==> config.mk <==
export PLATFORM = ihp-sg13g2
export DESIGN_NAME = plru_victim_sel
export DESIGN_NICKNAME = d
export VERILOG_FILES = /design/src/rtl/cache_pkg.sv /design/src/rtl/first_zero_oh.sv /design/src/rtl/plru_victim_sel.sv
export SDC_FILE = /design/constraint.sdc
export NUM_CORES = 1
export LEC_CHECK = 0
export BUFFER_PORTS_ARGS = -buffer_cell sg13g2_buf_2
export CORE_MARGIN = 35
export CORE_UTILIZATION = 62
export DETAILED_ROUTE_END_ITERATION = 7
export GPL_TIMING_DRIVEN = 1
export PLACE_DENSITY = 0.79
export SKIP_CTS_REPAIR_TIMING = 1
export SYNTH_ARGS = -nofsm -noshare
export SYNTH_HDL_FRONTEND = slang
export SYNTH_SLANG_ARGS = --single-unit
==> constraint.sdc <==
create_clock -name clk_i -period 1.6 [get_ports clk_i]
set_input_delay 0.08 -clock clk_i [delete_from_list [all_inputs] [get_ports clk_i]]
set_output_delay 0.08 -clock clk_i [all_outputs]
set_load 0.005 [all_outputs]
==> src/rtl/cache_pkg.sv <==
// ============================================================================
// Module      : cache_pkg
// Description : Shared tree pseudo-LRU helpers for cache replacement blocks.
// Revision    : 1.0 - initial release
// ============================================================================
`default_nettype none

package cache_pkg;

    // Helpers work on a maximum-size tree; callers zero-extend and slice.
    localparam int unsigned PLRU_MAX_WAYS   = 64;
    localparam int unsigned PLRU_TREE_W     = PLRU_MAX_WAYS - 1;
    localparam int unsigned PLRU_MAX_LEVELS = $clog2(PLRU_MAX_WAYS);

    typedef logic [PLRU_TREE_W-1:0]   plru_tree_t;
    typedef logic [PLRU_MAX_WAYS-1:0] plru_way_oh_t;

    function automatic int unsigned plru_levels(input int unsigned num_ways);
        int unsigned levels;
        levels = 0;
        for (int unsigned l = 0; l < PLRU_MAX_LEVELS; l++) begin
            if ((32'd1 << l) < num_ways) begin
                levels++;
            end
        end
        return levels;
    endfunction

    function automatic plru_way_oh_t plru_victim(input plru_tree_t  tree,
                                                 input int unsigned num_ways);
        int unsigned levels;
        int unsigned node;
        plru_tree_t  v_shift;
        levels = plru_levels(num_ways);
        node   = 0;
        for (int unsigned l = 0; l < PLRU_MAX_LEVELS; l++) begin
            if (l < levels) begin
                v_shift = tree >> node;
                node    = 2 * node + (v_shift[0] ? 32'd2 : 32'd1);
            end
        end
        return plru_way_oh_t'(1) << (node - (num_ways - 1));
    endfunction

    // Lowest set bit of way_oh wins; an all-zero way_oh leaves the tree as is.
    function automatic plru_tree_t plru_update(input plru_tree_t   tree,
                                               input plru_way_oh_t way_oh,
                                               input int unsigned  num_ways);
        int unsigned  levels;
        int unsigned  node;
        int unsigned  way;
        int unsigned  dir;
        logic         found;
        plru_tree_t   v_tree;
        plru_tree_t   v_mask;
        plru_way_oh_t v_oh;
        v_tree = tree;
        found  = 1'b0;
        way    = 0;
        for (int unsigned i = PLRU_MAX_WAYS; i > 0; i--) begin
            v_oh = way_oh >> (i - 1);
            if (v_oh[0]) begin
                way   = i - 1;
                found = 1'b1;
            end
        end
        if (found) begin
            levels = plru_levels(num_ways);
            node   = 0;
            for (int unsigned l = 0; l < PLRU_MAX_LEVELS; l++) begin
                if (l < levels) begin
                    dir    = (way >> (levels - 1 - l)) & 32'd1;
                    v_mask = plru_tree_t'(1) << node;
                    if (dir == 0) begin
                        v_tree = v_tree | v_mask;
                    end else begin
                        v_tree = v_tree & ~v_mask;
                    end
                    node = 2 * node + 1 + dir;
                end
            end
        end
        return v_tree;
    endfunction

endpackage

`default_nettype wire

==> src/rtl/first_zero_oh.sv <==
// ============================================================================
// Module      : first_zero_oh
// Description : One-hot marker of the lowest-index zero bit of a vector.
// Revision    : 1.0 - initial release
// ============================================================================
`default_nettype none

module first_zero_oh #(
    parameter int unsigned WIDTH = 4
) (
    input  logic [WIDTH-1:0] i_vec,
    output logic [WIDTH-1:0] o_oh,
    output logic             o_found
);

    // Adding one ripples through the trailing ones and lands on the first zero.
    assign o_oh    = ~i_vec & (i_vec + WIDTH'(1));
    assign o_found = ~&i_vec;

endmodule

`default_nettype wire

==> src/rtl/plru_victim_sel.sv <==
// ============================================================================
// Module      : plru_victim_sel
// Description : Per-set tree pseudo-LRU victim selector with invalid-way
//               priority. Define PLRU_FWD_EN to forward a same-cycle,
//               same-set access into the lookup.
// Revision    : 1.0 - initial release
// ============================================================================
`default_nettype none

module plru_victim_sel
    import cache_pkg::*;
#(
    parameter int unsigned NUM_WAYS = 4,
    parameter int unsigned NUM_SETS = 64
) (
    input  logic                        clk_i,
    input  logic                        rst_ni,
    input  logic                        lookup_valid_i,
    input  logic [$clog2(NUM_SETS)-1:0] lookup_set_i,
    input  logic [NUM_WAYS-1:0]         way_valid_i,
    output logic                        victim_valid_o,
    output logic [NUM_WAYS-1:0]         victim_oh_o,
    input  logic                        access_valid_i,
    input  logic [$clog2(NUM_SETS)-1:0] access_set_i,
    input  logic [NUM_WAYS-1:0]         access_way_oh_i
);

    localparam int unsigned C_TREE_W = NUM_WAYS - 1;

    function automatic logic [NUM_WAYS-1:0] tree_victim(input logic [C_TREE_W-1:0] tree);
        plru_way_oh_t v_full;
        v_full = plru_victim(plru_tree_t'(tree), NUM_WAYS);
        return v_full[NUM_WAYS-1:0];
    endfunction

    function automatic logic [C_TREE_W-1:0] tree_update(input logic [C_TREE_W-1:0] tree,
                                                        input logic [NUM_WAYS-1:0] way_oh);
        plru_tree_t v_full;
        v_full = plru_update(plru_tree_t'(tree), plru_way_oh_t'(way_oh), NUM_WAYS);
        return v_full[C_TREE_W-1:0];
    endfunction

    logic [C_TREE_W-1:0] r_tree [NUM_SETS];
    logic                r_victim_valid;
    logic [NUM_WAYS-1:0] r_victim_oh;

    logic [C_TREE_W-1:0] w_tree_acc_new;
    logic [C_TREE_W-1:0] w_tree_lkp;
    logic [NUM_WAYS-1:0] w_plru_oh;
    logic [NUM_WAYS-1:0] w_inv_oh;
    logic                w_any_inv;
    logic [NUM_WAYS-1:0] w_victim_oh;

    assign w_tree_acc_new = tree_update(r_tree[access_set_i], access_way_oh_i);

    always_comb begin
        w_tree_lkp = r_tree[lookup_set_i];
`ifdef PLRU_FWD_EN
        if (access_valid_i && (access_set_i == lookup_set_i)) begin
            w_tree_lkp = w_tree_acc_new;
        end
`endif
    end

    assign w_plru_oh = tree_victim(w_tree_lkp);

    first_zero_oh #(
        .WIDTH   (NUM_WAYS)
    ) u_first_zero_oh (
        .i_vec   (way_valid_i),
        .o_oh    (w_inv_oh),
        .o_found (w_any_inv)
    );

    // Filling an empty way always beats evicting a live one.
    assign w_victim_oh = w_any_inv ? w_inv_oh : w_plru_oh;

    always_ff @(posedge clk_i or negedge rst_ni) begin
        if (!rst_ni) begin
            for (int s = 0; s < NUM_SETS; s++) begin
                r_tree[s] <= '0;
            end
        end else if (access_valid_i) begin
            r_tree[access_set_i] <= w_tree_acc_new;
        end
    end

    always_ff @(posedge clk_i or negedge rst_ni) begin
        if (!rst_ni) begin
            r_victim_valid <= 1'b0;
            r_victim_oh    <= '0;
        end else begin
            r_victim_valid <= lookup_valid_i;
            if (lookup_valid_i) begin
                r_victim_oh <= w_victim_oh;
            end
        end
    end

    assign victim_valid_o = r_victim_valid;
    assign victim_oh_o    = r_victim_oh;

endmodule

`default_nettype wire

==> metrics.txt, run 1 <==
number of vias per cell 7.43; NetSw 2.73 mW; vias post-DR roughly 11000; Min-Delay Path Class in -> reg; die span in y 254 um; unrepaired setup endpoints after global routing yes; Core Footprint roughly 33000 um2; Gate Count Post-Synth 1177; GRT overflow 0; internal power 11.2 mW; type of element capturing the critical path register; largest net degree at the start of global routing 17; Max Slew Vio Count 0; Placed Area roughly 22000 um2; CTS Buffer Depth 3; TAP cells 0; first-pass GRT wire length roughly 75 mm; reg-to-reg critical path endpoint r_tree[104]; Critical Path RT 1.84 ns; Final period util 101%; crit path time final 1.62 ns; die area 64400 um2; TritonRoute pass-1 iters 5; Root Buffer buf_8; placed insts 1359; slew of the pin with the lowest slew margin 0.363 ns; Leak 720 nW; crit-path max FO 6; reg-to-reg setup timing slack -0.02 ns; Sink Count 197; Total Power 13.9 mW; Clock power frac 32.5%; post-synthesis cell type count 30; PwrDens 571 nW/um2; Worst-path clk slew ~0.030 ns; max-cap violation count 0; flops & latches, synth 197; highest-count cells in the layout ignoring fill and taps nand2_1 (210), dfrbpq_1 (188), o21ai_1 (161), buf_1 (156), a22oi_1 (101); Rows between 40 and 50; Hold Crit Depth 4; CTS H-tree lvls 5; Reg area 9670 um2; kind of critical path reg -> reg; largest cells by area after synthesis dfrbpq_1 (46%), mux4_1 (11%), nand2_1 (7.3%); status finished with violations; starting density of the core 64.3%; Routed WL per cell 35.4 um; Max VDD drop 7.78 mV; initial antenna violation count 0; sequential share of power 54.8%; worst-skew pair later-pin latency 0.39 ns; final hold violation count 0; post-synth net total 1201; post-synthesis sequential area ratio 46.1%; Clock Skews between 0.02 and 0.025 ns; Fmax roughly 620 MHz; cts bufs inserted 49; Non-Filler Instances 1428; commonest non-fill, non-tap cell in the layout nand2_1; port bufs 28; sw frac a little under 20%; R2R depth 9; TritonCTS clock tree built; Setup violations, final 8; fraction of layout cells with a size suffix above 1 13.2%; post-synth top area cell dfrbpq_1; Syn Std Cell Area 20900 um2; failing checks fanout limit, setup timing; hold_sp way_valid_i[1]; Post-Route WL 50.6 mm; Layout fillers 1309; launching point of the worst reg2reg path r_tree[137]; top-area cell type share of the netlist area 46.1%; Fin Hold WS 0.0486 ns; Net count, final 1449; max-fanout violation count 1; 1st-iter DRT viols 1053; DRT antenna net count 0; Placer Congestion 0.548; Post-DP HPWL 37.8 mm; CP startpoint kind register; die width 254 um; Layout area overhead 16.2%; design area ~24000 um2; combinational share of power 12.7%; DRC viols 0; mean post-synth cell area 17.8 um2; Ports 29; Synth warnings 1; arrival time at the worst endpoint 1.85 ns; all-layer global routing usage 9.98%; Hold EP victim_oh_o[2]; Inserted Diodes 0; final worst slack -0.0156 ns; multi-input logic area 9480 um2; vias in the first global route around 10000; slew margin rel. a little under nine tenths
layer usage:
layer / wire, um / up-vias / track usage [%]
Metal5: 211 / - / 0.0213
Metal4: 5220 / 23 / 1.12
Metal3: 21400 / 691 / 15.5
Metal2: 23800 / 5006 / 24.3
Metal1: - / 4897 / -
cells in the mapped netlist:
cell,count
o21ai_1,161
buf_2,23
inv_2,2
dfrbpq_1,197
or2_1,2
mux4_1,59
nor2b_2,2
a221oi_1,16
mux2_1,68
and4_1,3
nand3_1,14
buf_16,3
nand3b_1,4
nor4_1,7
buf_4,10
inv_1,76
nand2_1,210
buf_8,30
nor2_1,93
buf_1,25
a21oi_1,9
nor3_1,13
nand2b_1,8
a22oi_1,101
and3_1,1
a21o_1,1
nor2_2,1
nor2b_1,19
and2_1,16
nand4_1,3
metrics by stage:
stage	setup TNS (ns)	worst slack, ns	utilization (%)
floorplan	0	0.255	-
global placement	-21.91	-0.208	68.4
detailed placement	-29.94	-0.409	68.4
CTS	-1.57	-0.166	73.1
global route	-5.23	-0.122	74.7
finish	-0.0543	-0.0156	74.7
critical path, cell delays in order, from the launching register on:
cell,delay (ns)
dfrbpq_1,0.20
mux4_1,0.20
mux2_1,0.15
a22oi_1,0.12
nand3_1,0.19
o21ai_1,0.20
buf_4,0.18
buf_8,0.10
buf_16,0.07
o21ai_1,0.07
power by group through the flow:
stage | clock network, mW | logic, mW | registers [mW]
6_report | 4.51 | 1.77 | 7.62
5_1_grt | 4.72 | 1.89 | 7.66
4_1_cts | 4.51 | 1.63 | 7.60
3_5_place_dp | 0 | 1.61 | 7.64
3_3_place_gp | 0 | 1.56 | 7.63
2_1_floorplan | 0 | 1.15 | 7.50
cell families (layout without fill, tap and decap cells):
kind of cell	after synthesis	in the layout	share of synthesized area, %
AOI/OAI and AO/OA	288	288	13.8
buffers and inverters	169	420	8.64
DFF	197	197	46.1
muxes	127	127	16.6
and+or+nand+nor	396	396	14.8
layout make-up:
cell class	count	area share, %
Clock buffer	49	6.18
Clock inverter	5	0.112
Multi-Input combinational cell	811	39.0
Timing Repair Buffer	288	13.2
Inverter	78	1.76
Sequential cell	197	39.7
registers in the layout (all words and copies together), names as in the netlist:
register and cells:
victim_valid_o 1, victim_oh_o 4, r_tree 192
worst max-delay path by stage:
stage,startpoint,to,slack [ns],cells after the start
after global routing,r_tree[185],r_tree[104],-0.12,10
final,r_tree[137],r_tree[104],-0.02,9
after detailed placement,access_set_i[2],r_tree[158],-0.41,12
after global placement,access_set_i[2],r_tree[19],-0.21,12
after floorplan,access_set_i[2],r_tree[102],0.26,10
after CTS,r_tree[185],r_tree[158],-0.17,10
(Power assumes the default switching activity.)
==> run 2, diff against run 1 <==
--- a/config.mk
+++ b/config.mk
@@ -10,7 +10,7 @@
 export CORE_UTILIZATION = 62
 export DETAILED_ROUTE_END_ITERATION = 7
 export GPL_TIMING_DRIVEN = 1
-export PLACE_DENSITY = 0.79
+export PLACE_DENSITY = 0.81
 export SKIP_CTS_REPAIR_TIMING = 1
 export SYNTH_ARGS = -nofsm -noshare
 export SYNTH_HDL_FRONTEND = slang
==> run 2 against run 1 <==
  * The flow still finishes with violations (fanout limit, setup timing)
  * Sequential cell count is the same
  * Sequential power hardly changed
  * Critical endpoint is now r_tree[8]
  * Wire length up 2.2%
  * Largest power group unchanged
==> metrics.txt, run 2 (synthesis results as in run 1) <==
largest net degree at the start of global routing 17 (unchanged); DRC viols 0 (unchanged); Worst-path clk slew 0.03 ns (about the same); final worst slack -0.0525 ns (-0.0369 ns); TritonCTS clock tree built; first-pass GRT wire length 76.3 mm (+2.3%); CTS H-tree lvls 5 (unchanged); Post-DP HPWL 38.1 mm (+0.66%); failing checks fanout limit, setup timing; Core Footprint 32600 um2 (unchanged); TAP cells 0 (unchanged); slew of the pin with the lowest slew margin 0.386 ns (+0.0231 ns); max-fanout violation count 1 (unchanged); ordered cell list for the critical path mux4_1 -> mux2_1 -> a22oi_1 -> buf_2 -> nand3_1 -> o21ai_1 -> buf_1 -> buf_8 -> o21ai_1; buffers and inverters on the worst path 3 (unchanged); 1st-iter DRT viols 995 (-5.5%); Metal4 WL 6.23 mm (+19%); Root Buffer buf_8; Clock Skews 0.0132 ns (-0.00733 ns); Crit path max-delay family compound AO/OA/AOI/OAI gates; die width 254 um (unchanged); vias in the first global route 10100 (+1.2%); Leak 725 nW (+0.71%); kind of critical path reg -> reg; Max Slew Vio Count 0 (unchanged); fraction of layout cells with a size suffix above 1 13.2% (-0.042 points); Sink Count 197 (unchanged); type of element capturing the critical path register; Ports 29 (unchanged); Rows 47 (unchanged); most used cell, CP o21ai_1; Final period util 103% (+2.3 points); Routed WL per cell 36.3 um (+2.4%); reg-to-reg setup timing slack -0.05 ns (-0.04 ns); setup_tns -1.06 ns (-1.00 ns); slew margin rel. 84.6% (-0.92 points); status finished with violations; Min-Delay Path Class in -> reg; vias post-DR 10800 (+1.3%); worst-skew pair later-pin latency 0.38 ns (about the same); Non-Filler Instances 1425 (-0.21%); commonest non-fill, non-tap cell in the layout nand2_1; arrival time at the worst endpoint 1.90 ns (+0.05 ns); Layout fillers 1284 (-1.9%); Inserted Diodes 0 (unchanged); highest-count cells in the layout ignoring fill and taps nand2_1 (210), dfrbpq_1 (189), o21ai_1 (161), buf_1 (152), a22oi_1 (101); number of vias per cell 7.55 (+1.5%); max-cap violation count 0 (unchanged); Metal2 wire length 23.9 mm (+0.73%); Post-Route WL 51.7 mm (+2.2%); CP startpoint kind register; Largest register FFs 192 (unchanged); placed insts 1349 (-0.74%); Slowest Stage Delay on Critical Path 0.23 ns (+0.03 ns); port bufs 28 (unchanged); Fmax 605 MHz (-2.2%); die area 64400 um2 (unchanged); cts bufs inserted 49 (unchanged); all-layer global routing usage 10.2% (+0.19 points); GRT overflow 0 (unchanged); CTS Buffer Depth 3 (unchanged); initial antenna violation count 0 (unchanged); Reg with most FFs r_tree; TritonRoute pass-1 iters 5 (unchanged); starting density of the core 64.3% (unchanged); Net count, final 1446 (-0.21%); Max VDD drop 18.6 mV (+140%); crit path time final 1.65 ns (+0.0369 ns); routed wl Metal3 21.5 mm (+0.32%); Slowest cell on crit path o21ai_1; die span in y 254 um (unchanged); Layout area overhead 16.1% (about the same); DRT antenna net count 0 (unchanged); Setup violations, final 61 (+53); unrepaired setup endpoints after global routing yes; Critical Path RT 1.85 ns (about the same); PwrDens 574 nW/um2 (+0.41%); final hold violation count 0 (unchanged); Placer Congestion 0.590 (+7.7%); crit-path max FO 8 (+2)
==> run 2: cell type report <==
| class | instances | area [um2] | area share, % |
|---|---|---|---|
| multi-input combinational | 811 | 9480 | 39.0 |
| sequential | 197 | 9670 | 39.8 |
| inverter | 78 | 428 | 1.76 |
| clock inverter | 5 | 27.2 | 0.112 |
| clock buffer | 49 | 1500 | 6.19 |
| timing repair buffer | 285 | 3200 | 13.2 |
==> run 2: where the power goes <==
| group | internal [mW] | total, mW | switching, mW |
|---|---|---|---|
| combinational | 0.908 | 1.78 | 0.876 |
| clock | 2.98 | 4.54 | 1.56 |
| sequential | 7.27 | 7.62 | 0.350 |
==> run 2: final timing paths <==
kind / from / to / cells after the start
max in group asynchronous: rst_ni / r_tree[128] / 5
worst max-delay path: r_tree[104] / r_tree[8] / 9
min in group asynchronous: rst_ni / r_tree[189] / 2
worst min register to register: r_tree[77] / r_tree[77] / 2
worst max register to register: r_tree[104] / r_tree[8] / 9
worst min-delay path: access_way_oh_i[1] / r_tree[25] / 5
==> run 2: per-layer routing <==
metal	GRT usage (%)	vias up	part of all wire [%]
Metal5	0	-	0.14
Metal4	1.27	9	12
Metal3	15.4	840	42
Metal2	25.0	5018	46
Metal1	-	4887	-
==> run 2: through the flow <==
| step | power, mW | worst slack (ns) | hold slack (ns) | cell area (um2) | utilization (%) |
|---|---|---|---|---|---|
| final | 13.9 | -0.0525 | 0.0588 | 24300 | 74.6 |
| after global routing | 14.3 | -0.116 | 0.0357 | 24300 | 74.6 |
| after CTS | 13.8 | -0.0456 | -0.188 | 23900 | 73.5 |
| after detailed placement | 9.30 | -0.332 | 0.207 | 22400 | 68.8 |
| after global placement | 9.23 | -0.141 | 0.202 | 22400 | 68.7 |
| after floorplan | 8.66 | 0.255 | 0.112 | 20900 | - |
==> run 2: tightest hold or removal path: stages <==
cell     delay [ns]
buf_2          0.07
inv_1          0.04
o21ai_1        0.06
buf_8          0.10
a22oi_1        0.05
==> run 3, diff against run 2 <==
--- a/config.mk
+++ b/config.mk
@@ -11,6 +11,7 @@
 export DETAILED_ROUTE_END_ITERATION = 7
 export GPL_TIMING_DRIVEN = 1
 export PLACE_DENSITY = 0.81
+export REMOVE_ABC_BUFFERS = 1
 export SKIP_CTS_REPAIR_TIMING = 1
 export SYNTH_ARGS = -nofsm -noshare
 export SYNTH_HDL_FRONTEND = slang
==> run 3 against run 2 <==
  * The flow still finishes with violations (fanout limit, setup timing)
  * Sequential power about the same
  * Count of clock-buffer cells in the layout unchanged
  * Worst hold slack improved by 0.044 ns
  * Via count increased by 0.25%
  * Register-to-register slack improved by 0.05 ns
  * Clock skew increased by 0.0063 ns
  * Sequential share of layout area decreased by 0.26 points
  * Maximum frequency increased by 3.0%
  * Cell area increased by 0.68%
  * Total power increased by 0.30%
  * Non-clock buffer count increased by 6
  * Largest cell class unchanged
==> metrics.txt, run 3 (synthesis results as in run 1) <==
Core Footprint 32600 um2 (unchanged); status finished with violations; Rows 47 (unchanged); Inserted Diodes 0 (unchanged); Setup violations, final 1 (-98%); Leak 726 nW (+0.22%); NetSw 2.80 mW (+0.47%); Max VDD drop 8.72 mV (-53%); Fmax 623 MHz (+3.0%); Routed WL per cell 36.0 um (-0.84%); failing checks fanout limit, setup timing; crit path time final 1.61 ns (-0.0475 ns); die span in y 254 um (unchanged); CTS Buffer Depth 3 (unchanged); Largest register FFs 192 (unchanged); sw frac 20.0% (+0.033 points); combinational share of power 13.0% (+0.2 points); unrepaired setup endpoints after global routing yes; Max Slew Vio Count 0 (unchanged); slew of the pin with the lowest slew margin 0.382 ns (-0.00412 ns); first-pass GRT wire length 75.0 mm (-1.7%); CTS H-tree lvls 5 (unchanged); Critical Path RT 1.87 ns (+0.02 ns); die width 254 um (unchanged); max-fanout violation count 1 (unchanged); cts bufs inserted 49 (unchanged); Worst-path clk slew 0.03 ns (about the same); die area 64400 um2 (unchanged); commonest non-fill, non-tap cell in the layout nand2_1; slew margin rel. 84.8% (+0.16 points); DRT antenna net count 0 (unchanged); Clock power frac 32.5% (about the same); CP startpoint kind register; Total Power 14.0 mW (+0.30%); TAP cells 0 (unchanged); Layout area overhead 16.9%; Placed Area 22300 um2 (-0.36%); fraction of layout cells with a size suffix above 1 13.3% (+0.15 points); Min-Delay Path Class in -> async; Reg with most FFs r_tree; initial antenna violation count 0 (unchanged); Ports 29 (unchanged); kind of critical path reg -> reg; final worst slack -0.00503 ns (+0.0475 ns); TritonRoute pass-1 iters 5 (unchanged); Placer Congestion 0.562 (-4.8%); Final period util 100% (-3.0 points); Clock Skews 0.0195 ns (+0.00632 ns); all-layer global routing usage 10.0% (-0.12 points); Post-DP HPWL 37.8 mm (-0.64%); type of element capturing the critical path register; TritonCTS clock tree built; vias post-DR 10800 (+0.25%); PwrDens 572 nW/um2 (-0.37%); sequential share of power 54.5% (-0.2 points); final hold violation count 0 (unchanged); highest-count cells in the layout ignoring fill and taps nand2_1 (210), dfrbpq_1 (188), o21ai_1 (161), buf_1 (157), a22oi_1 (101); Net count, final 1452 (+0.41%); Root Buffer buf_8; arrival time at the worst endpoint 1.87 ns (-0.03 ns); crit-path max FO 8 (unchanged); GRT overflow 0 (unchanged); worst-skew pair later-pin latency 0.39 ns (about the same); 1st-iter DRT viols 1143 (+15%); DRC viols 0 (unchanged); Post-Route WL 51.5 mm (-0.43%); vias in the first global route 9960 (-1.4%); port bufs 28 (unchanged); number of vias per cell 7.53 (-0.17%); max-cap violation count 0 (unchanged); largest net degree at the start of global routing 17 (unchanged); Sink Count 197 (unchanged); starting density of the core 64.3% (unchanged); internal power 11.2 mW (+0.26%); design area 24500 um2 (+0.68%)
==> run 3: cell count changes in the layout (fill, tap and decap cells not counted) <==
cell / before / now
buf_1: 152 / 157
dfrbpq_1: 189 / 188
dlygate4sd3_1: 8 / 7
dfrbpq_2: 8 / 9
buf_2: 68 / 64
buf_4: 14 / 17
buf_16: 22 / 25
==> run 3: worst paths after layout <==
path                       slack [ns]               start  cells after the start           to
min                              0.10              rst_ni                      2  r_tree[172]
min in group clk_i               0.14  access_way_oh_i[1]                      6   r_tree[25]
min reg2reg                      0.30         r_tree[134]                      2  r_tree[134]
max reg2reg                    -0.005           r_tree[0]                     10  r_tree[189]
max                            -0.005           r_tree[0]                     10  r_tree[189]
max in group asynchronous        1.02              rst_ni                      3   r_tree[99]
==> run 3: power groups by stage <==
stage	logic, mW	registers, mW	clock network (mW)
after floorplan	0.895	7.50	0
after global placement	1.56	7.63	0
after detailed placement	1.62	7.64	0
after CTS	1.65	7.60	4.53
after global routing	1.93	7.66	4.73
final	1.82	7.62	4.55
==> run 3: worst max-delay path: stages, from the launching register on <==
cell      delay, ns
dfrbpq_2       0.19
mux2_1         0.13
a22oi_1        0.10
o21ai_1        0.09
o21ai_1        0.16
nand3_1        0.18
o21ai_1        0.21
buf_4          0.20
buf_16         0.10
buf_1          0.07
o21ai_1        0.07
==> run 3: final cells by class <==
type | count | area, um2
fill | 1241 | 8100
sequential | 197 | 9670
multi-input combinational | 811 | 9480
inverter | 78 | 428
timing repair buffer | 291 | 3360
clock inverter | 5 | 27.2
clock buffer | 49 | 1500
==> run 3: through the flow <==
step                setup TNS, ns  util (%)  setup slack, ns  hold slack (ns)  instances
detailed placement         -33.48      68.5           -0.374            0.210       1361
finish                   -0.00503      75.1         -0.00503            0.103       1431
global route                -2.29      75.1          -0.0768           0.0530       1431
floorplan                 -205.45         -            -1.19            0.112       1086
global placement           -21.74      68.5           -0.150            0.207       1360
CTS                         -1.46      73.2          -0.0791           -0.195       1415
==> run 3: metal layers <==
metal | track usage (%) | share of wire [%] | wire (um)
Metal5 | 0.0266 | 0.28 | 145
Metal4 | 1.58 | 12 | 6150
Metal3 | 14.9 | 41 | 21000
Metal2 | 24.7 | 47 | 24200
